$ cat config.mk
export PLATFORM = asap7
export DESIGN_NAME = istep8
export DESIGN_NICKNAME = d
export VERILOG_FILES = /design/src/rtl/istep8.sv
export SDC_FILE = /design/constraint.sdc
export NUM_CORES = 1
export LEC_CHECK = 0
export ABC_AREA = 1
export BUFFER_PORTS_ARGS = -buffer_cell BUFx2_ASAP7_75t_R
export CAP_MARGIN = 20
export CORE_UTILIZATION = 55
export CORNER = WC
export CTS_BUF_LIST = BUFx4_ASAP7_75t_R
export CTS_CLUSTER_DIAMETER = 25
export DETAILED_ROUTE_END_ITERATION = 16
export PLACE_DENSITY = 0.88
export SYNTH_ARGS = -nofsm -noshare
export SYNTH_HDL_FRONTEND = slang
export SYNTH_SLANG_ARGS = --single-unit
$ cat constraint.sdc
# times in ps, capacitances in fF
create_clock -name clk -period 1330 [get_ports clk]
set_input_delay 133 -clock clk [delete_from_list [all_inputs] [get_ports clk]]
set_output_delay 133 -clock clk [all_outputs]
set_load 1 [all_outputs]
$ cat src/rtl/istep8.sv
// rtl/istep8.sv - saturating intensity stepper with a valid/ready pixel output.
// Optional fractional accumulator enabled by ISTEP_FRAC_EN.
module istep8 #(
  parameter int CNT_W = 10
) (
  input  logic             clk,
  input  logic             resetl,
  input  logic             load,
  input  logic [7:0]       i0,
  input  logic [7:0]       d,
`ifdef ISTEP_FRAC_EN
  input  logic [7:0]       i0_frac,
  input  logic [7:0]       d_frac,
`endif
  input  logic [CNT_W-1:0] cnt,
  input  logic             out_ready,
  output logic             out_valid,
  output logic [7:0]       out_i,
  output logic             out_last,
  output logic             busy,
  output logic             sat,
  output logic             done
);

`ifdef ISTEP_FRAC_EN
  localparam int AW = 16;
`else
  localparam int AW = 8;
`endif

  typedef enum logic {IDLE, RUN} state_t;

  state_t           state_q, state_d;
  logic [AW-1:0]    acc_q, acc_d;
  logic [AW-1:0]    dreg_q, dreg_d;
  logic [CNT_W-1:0] rem_q, rem_d;
  logic             sat_q, sat_d;
  logic             done_q, done_d;

  logic [AW-1:0]    load_acc;
  logic [AW-1:0]    load_delta;
  logic [AW:0]      sum;
  logic             ovf;
  logic [AW-1:0]    step_res;
  logic             last_pix;
  logic             xfer;

`ifdef ISTEP_FRAC_EN
  assign load_acc   = {i0, i0_frac};
  assign load_delta = {d, d_frac};
`else
  assign load_acc   = i0;
  assign load_delta = d;
`endif

  // Unsigned accumulator plus signed delta: a carry that disagrees with the
  // delta sign means the true result left 0..max, so clamp toward that side.
  always_comb begin
    sum      = {1'b0, acc_q} + {1'b0, dreg_q};
    ovf      = sum[AW] ^ dreg_q[AW-1];
    step_res = sum[AW-1:0];
    if (ovf) begin
      step_res = dreg_q[AW-1] ? {AW{1'b0}} : {AW{1'b1}};
    end
  end

  assign last_pix = (rem_q == CNT_W'(1));
  assign xfer     = (state_q == RUN) && out_ready;

  always_comb begin
    state_d = state_q;
    acc_d   = acc_q;
    dreg_d  = dreg_q;
    rem_d   = rem_q;
    sat_d   = sat_q;
    done_d  = 1'b0;
    if (load) begin
      // A new span overrides any pending transfer of the current one.
      if (cnt != '0) begin
        state_d = RUN;
        acc_d   = load_acc;
        dreg_d  = load_delta;
        rem_d   = cnt;
        sat_d   = 1'b0;
      end else begin
        state_d = IDLE;
        done_d  = 1'b1;
      end
    end else if (xfer) begin
      if (last_pix) begin
        state_d = IDLE;
        done_d  = 1'b1;
      end else begin
        acc_d = step_res;
        rem_d = rem_q - CNT_W'(1);
        sat_d = sat_q | ovf;
      end
    end
  end

  always_ff @(posedge clk or negedge resetl) begin
    if (!resetl) begin
      state_q <= IDLE;
      acc_q   <= '0;
      dreg_q  <= '0;
      rem_q   <= '0;
      sat_q   <= 1'b0;
      done_q  <= 1'b0;
    end else begin
      state_q <= state_d;
      acc_q   <= acc_d;
      dreg_q  <= dreg_d;
      rem_q   <= rem_d;
      sat_q   <= sat_d;
      done_q  <= done_d;
    end
  end

  assign out_valid = (state_q == RUN);
  assign busy      = (state_q == RUN);
  assign out_last  = (state_q == RUN) && last_pix;
  assign out_i     = acc_q[AW-1 -: 8];
  assign sat       = sat_q;
  assign done      = done_q;

endmodule

==> results.toml, run 1 <==
[yosys]
synth_top_cell_by_area = "DFFASRHQNx1"
synthArstFlopShare_pct = 100
synth_top_area_share_pct = 33.2
synth_xor_area_share_pct = 6.78
yosysUniqueCellTypes = 36
synth_compound_area_share_pct = 25.6
syn-cell-area_um2 = 33.1
synth-seq-area-share_pct = 33.2
yosys.area_share.adder_pct = 1.23
synth.avg_cell_area_um2 = 0.136
synthSimpleGateAreaFrac_pct = 25.2
synth_ff_type = "DFFASRHQNx1"
synth_comb_area_leader = "compound AO/OA/AOI/OAI gates"
netlist_instances = 243
ys_ff_latch = 29
yosysWarnings = 1
synth_top_cells_by_area = "DFFASRHQNx1, OAI21x1, NOR2x1"

[floorplanning]
start_util_pct = 56.7
core_um2 = 58.4
io_pins = 43
die_w_um = 9.76
die-area_um2 = 95.3
rows = 28
die_h_um = 9.76

[global_routing]
grt_max_degree = 30
grtUsageTotal_pct = 8.06
grt_pass1_wl_um = 1010
globalRouteOverflowTotal = 0
grt_pass1_vias = 2290

[worst_setup_path]
r2r_slack_ps = 791
r2r_end = "out_i[4]"
cp-start-kind = "flop"
cp_max_fo = 5
path_class = "reg -> reg"
end_kind = "flop"
reg2reg_from = "dreg_q[0]"
worstPathRequired_ps = 1376
r2r_cells = 9
cp.arrival_ps = 585

[final_layout]
fin_cells = 368
drive_gt1_share_pct = 31.1
final_net_count = 344
fin_area_um2 = 38.6
n_antenna_cell = 0
syn_to_final_growth_pct = 16.5
fillers = 323
multi_input_area_um2 = 19.5
register_area_um2 = 11.0

[place]
gp_congestion = 0.536
place_inst = 361
hpwl_um = 471
post_dp_cell_area_um2 = 37.9
dp_worst_setup_slack_ps = 748
portBuffers = 42

[sta]
fin_ws_ps = 791
setup_viol = 0
maxSlewHeadroom_pct = 39.1
tightest_slew_ps = 195
finalSetupTns_ps = 0
final_hold_viol_count = 0
finalClockSkew_ps = 4.28
holdWs_ps = 84.7
grt_setup_unrepaired = "false"
max_freq_mhz = 1860
slew_viol_final = 0
layout_min_cycle_time_ps = 539
fin_crit_sh_pct = 40.5

[clock_tree]
postCtsSetupRepairBufs = 0
cts_buffers = 5
clk-insertion-delay-late_ps = 76
cts_tree = "done"
cts_hold_buf = 0
max-clock-path-buffers = 2
clk_pin_slew_ps = 28
htree_num_levels = 2
cts.sinks = 29
cts_root_buffer = "BUFx4"
cts_resized = 0

[min_path]
holdPathEnd = "dreg_q[4]"
min_path_type = "in -> reg"
holdCritStartpoint = "d[4]"
holdPathStages = 2

[drt]
drc_errors = 0
vias = 2320
drt-initial-drc-count = 28
wl_um = 586
drt-vias-per-instance = 6.30
ant_nets = 0
first_pass_iters = 3
wl_per_cell_um = 1.59

[power]
pwr-share-seq_pct = 34.1
power_switching_uw = 29.5
p_leak_uw = 0.332
clockPowerShare_pct = 18.0
power.share.switching_pct = 40.5
power_frac_comb_pct = 47.9
peakVddDrop_v = 0.000540
internal_power_uw = 42.9
p_per_area_mw_per_mm2 = 1880

[status]
outcome = "completed"

[job]
cap_violations = 0
flip-flops by register name (all words and copies together) (netlist names):
signal / flops
sat: 1
dreg_q: 8
rem_q: 10
out_i: 8
busy: 1
done: 1
worst max-delay path by stage:
stage                    from       end  cells after the start
finish              dreg_q[0]  out_i[4]                      9
global route        dreg_q[0]  out_i[0]                      9
CTS                 dreg_q[0]  out_i[4]                      9
detailed placement     cnt[9]  rem_q[9]                      8
global placement       cnt[9]  rem_q[9]                      8
floorplan           dreg_q[0]  out_i[5]                      9
cell usage in the layout, fill, tap and decap left out, drive strengths merged, types with 13 or more instances in the layout:
| cell | count |
|---|---|
| INV | 30 |
| NAND2 | 23 |
| AND2 | 13 |
| AOI21 | 16 |
| OAI21 | 28 |
| XOR2 | 13 |
| BUF | 49 |
| AO21 | 20 |
| TIEHI | 29 |
| DFFASRHQN | 29 |
| NOR2 | 31 |
synth_stat cells, types with 5 or more instances:
| cell | number |
|---|---|
| AND2x2 | 11 |
| AO21x1 | 19 |
| AOI21x1 | 16 |
| BUFx2 | 5 |
| DFFASRHQNx1 | 29 |
| INVx1 | 23 |
| NAND2x1 | 16 |
| NAND2x2 | 7 |
| NOR2x1 | 30 |
| OAI21x1 | 28 |
| OR3x1 | 5 |
| XOR2x2 | 13 |
kinds of logic after synthesis:
group                      Yosys count
other                                1
DFF                                 29
adders and majority gates            2
and+or+nand+nor                     85
buffers and inverters               38
xor gates and xnor gates            14
AOI/OAI and AO/OA                   74
worst max-delay path: stages (launching register included):
cell and delay (ps):
DFFASRHQNx1 109, OR2x2 48, FAx1 71, INVx1 42, AO21x1 44, AOI21x1 32, AOI211x1 65, INVx2 49
AOI21x1 26, OAI21x1 22
through the flow:
stage                     utilization (%)  total power [uW]
final                                66.1              72.7
after global routing                 66.1              75.5
after CTS                            66.1              72.8
after detailed placement             65.0              59.8
after global placement               65.0              59.5
after floorplan                         -              54.4
final cells by class:
| class | instances | share of cell area [%] |
|---|---|---|
| tap | 56 | 4.23 |
| clock buffer | 6 | 1.59 |
| timing repair buffer | 43 | 8.12 |
| multi-input combinational | 175 | 50.5 |
| tie | 29 | 3.29 |
| sequential | 29 | 28.5 |
| clock inverter | 1 | 0.151 |
| inverter | 29 | 3.70 |
layer usage:
metal	global-route usage, %	wire length, um	vias up
M1	-	-	901
M6	0	0	0
M5	3.56	34	0
M7	0	0	-
M4	2.02	54	39
M2	18.2	211	1240
M3	15.7	285	140
power by group through the flow:
stage,Combinational (uW),Sequential (uW),Clock [uW]
floorplan,30.1,24.4,0
global placement,34.4,25.0,0
detailed placement,34.7,25.1,0
CTS,34.9,24.8,13.1
global route,36.7,25.1,13.8
finish,34.8,24.8,13.1
(Power assumes the default switching activity.)
==> inputs of run 2 (changes only) <==
Settings changed: CORE_UTILIZATION 55 to 53, PLACE_DENSITY 0.88 to 0.89.
Clock period 1330 ps to 465 ps, I/O delays scaled along.
==> results.toml, run 2 (same netlist as run 1, synthesis figures left out) <==
[status]
outcome = "finished, violations left"
failed_checks = "hold timing, setup timing"

[final_layout]
largest-register = "rem_q"
n_antenna_cell = 0
fin_area_um2 = 41.9
largest_reg_flops = 10
layout_common_cells = "BUFx2, NOR2x1, DFFASRHQNx1, TIEHIx1, OAI21x1"
syn_to_final_growth_pct = 26.6
drive_gt1_share_pct = 39.7
layout_commonest_cell = "BUFx2"
fillers = 301
final_net_count = 386

[worst_setup_path]
path_class = "reg -> reg"
cp_common_cell = "BUFx3"
cp.arrival_ps = 519
cpMaxStageDelayCell = "DFFASRHQNx1"
critPathMaxStageDelay_ps = 97
worstPathRequired_ps = 515
cp_max_fo = 3
path_delay_family = "buffers and inverters"
end_kind = "flop"
critPathBufInv = 3
cp-start-kind = "flop"
crit_chain = "OR2x2 -> FAx1 -> BUFx3 -> FAx1 -> BUFx3 -> BUFx3 -> XOR2x2 -> NOR2x1 -> OAI21x1"

[power]
p_leak_uw = 0.382
peakVddDrop_v = 0.00158
p_per_area_mw_per_mm2 = 5270

[floorplanning]
core_um2 = 59.2
die_w_um = 9.91
io_pins = 43
start_util_pct = 56.0
rows = 28
die-area_um2 = 98.1
die_h_um = 9.91

[sta]
finalClockSkew_ps = 5.65
tightest_slew_ps = 195
max_freq_mhz = 2130
grt_setup_unrepaired = "true"
fin_ws_ps = -4.42
final_hold_viol_count = 6
holdWs_ps = -0.777
slew_viol_final = 0
maxSlewHeadroom_pct = 39.0
fin_crit_sh_pct = 101
setup_viol = 3
layout_min_cycle_time_ps = 469

[drt]
vias = 2665
wl_per_cell_um = 1.69
first_pass_iters = 4
drt-initial-drc-count = 36
wl_um = 694
drt-vias-per-instance = 6.48
drc_errors = 0
ant_nets = 0

[clock_tree]
htree_num_levels = 2
cts_buffers = 5
clk-insertion-delay-late_ps = 80
cts.sinks = 29
cts_root_buffer = "BUFx4"
cts_tree = "done"
clk_pin_slew_ps = 32
max-clock-path-buffers = 2

[global_routing]
grt_pass1_wl_um = 1150
grt_max_degree = 30
grt_pass1_vias = 2527
grtUsageTotal_pct = 9.14
globalRouteOverflowTotal = 0

[place]
gp_congestion = 0.537
post_dp_cell_area_um2 = 39.6
dp_worst_setup_slack_ps = -5.34
hpwl_um = 519
portBuffers = 42

[min_path]
min_path_type = "in -> async"

[job]
cap_violations = 0
[run 2: changes by cell type in the layout (fill, tap and decap cells not counted)]
| cell | previous run | this run |
|---|---|---|
| BUFx3 | 0 | 6 |
| INVx2 | 4 | 7 |
| INVx1 | 23 | 22 |
| BUFx2 | 43 | 77 |
| BUFx6f | 0 | 2 |
| BUFx4 | 6 | 5 |
[run 2: through the flow]
stage | util [%] | std cells | power, uW | setup TNS, ps
after floorplan | - | 271 | 155 | -201
after global placement | 66.8 | 381 | 176 | 0
after detailed placement | 66.8 | 381 | 178 | -20.9
after CTS | 70.2 | 407 | 218 | 0
after global routing | 70.8 | 411 | 228 | -98.8
final | 70.8 | 411 | 221 | -8.76
[run 2: path summary, 6_finish.rpt]
path,slack [ps],startpoint,to,cells past startpoint
setup / recovery,-4,dreg_q[0],out_i[3],9
hold / removal,-0.8,resetl,rem_q[5],1
setup reg to reg,-4,dreg_q[0],out_i[3],9
hold reg to reg,85,sat,sat,1
max in group asynchronous,421,resetl,done,1
min in group clk,0.2,cnt[6],rem_q[6],3
[run 2: what timing repair did]
action / CTS / global route
setup buffers: 1 / 4
hold endpoints to repair: 17 / 0
resized for setup: 0 / 3
pin swaps: 1 / 3
endpoints found under the setup margin: 6 / 8
hold buffers: 17 / 0
[run 2: routing by layer]
| layer | vias to the layer above | wire length [um] | global-route usage, % |
|---|---|---|---|
| M1 | 986 | - | - |
| M2 | 1466 | 230 | 19.1 |
| M3 | 176 | 360 | 19.0 |
| M4 | 37 | 62 | 2.15 |
| M5 | 0 | 41 | 4.31 |
| M6 | 0 | 0 | 0 |
| M7 | - | 0 | 0 |
[run 2: cell type report]
class / count / area [um2] / share of cell area [%]
clock inverter: 3 / 0.175 / 0.417
timing repair buffer: 85 / 6.43 / 15.3
tap: 56 / 1.63 / 3.89
inverter: 29 / 1.44 / 3.44
tie: 29 / 1.27 / 3.03
clock buffer: 5 / 0.510 / 1.22
multi-input combinational: 175 / 19.5 / 46.5
sequential: 29 / 11.0 / 26.2
[run 2: where the power goes]
group / leakage, uW / internal [uW] / switching [uW] / total, uW
sequential: 0.0700 / 58.7 / 10.2 / 69.0
clock: 0.0104 / 16.5 / 21.3 / 37.8
combinational: 0.301 / 54.2 / 59.5 / 114
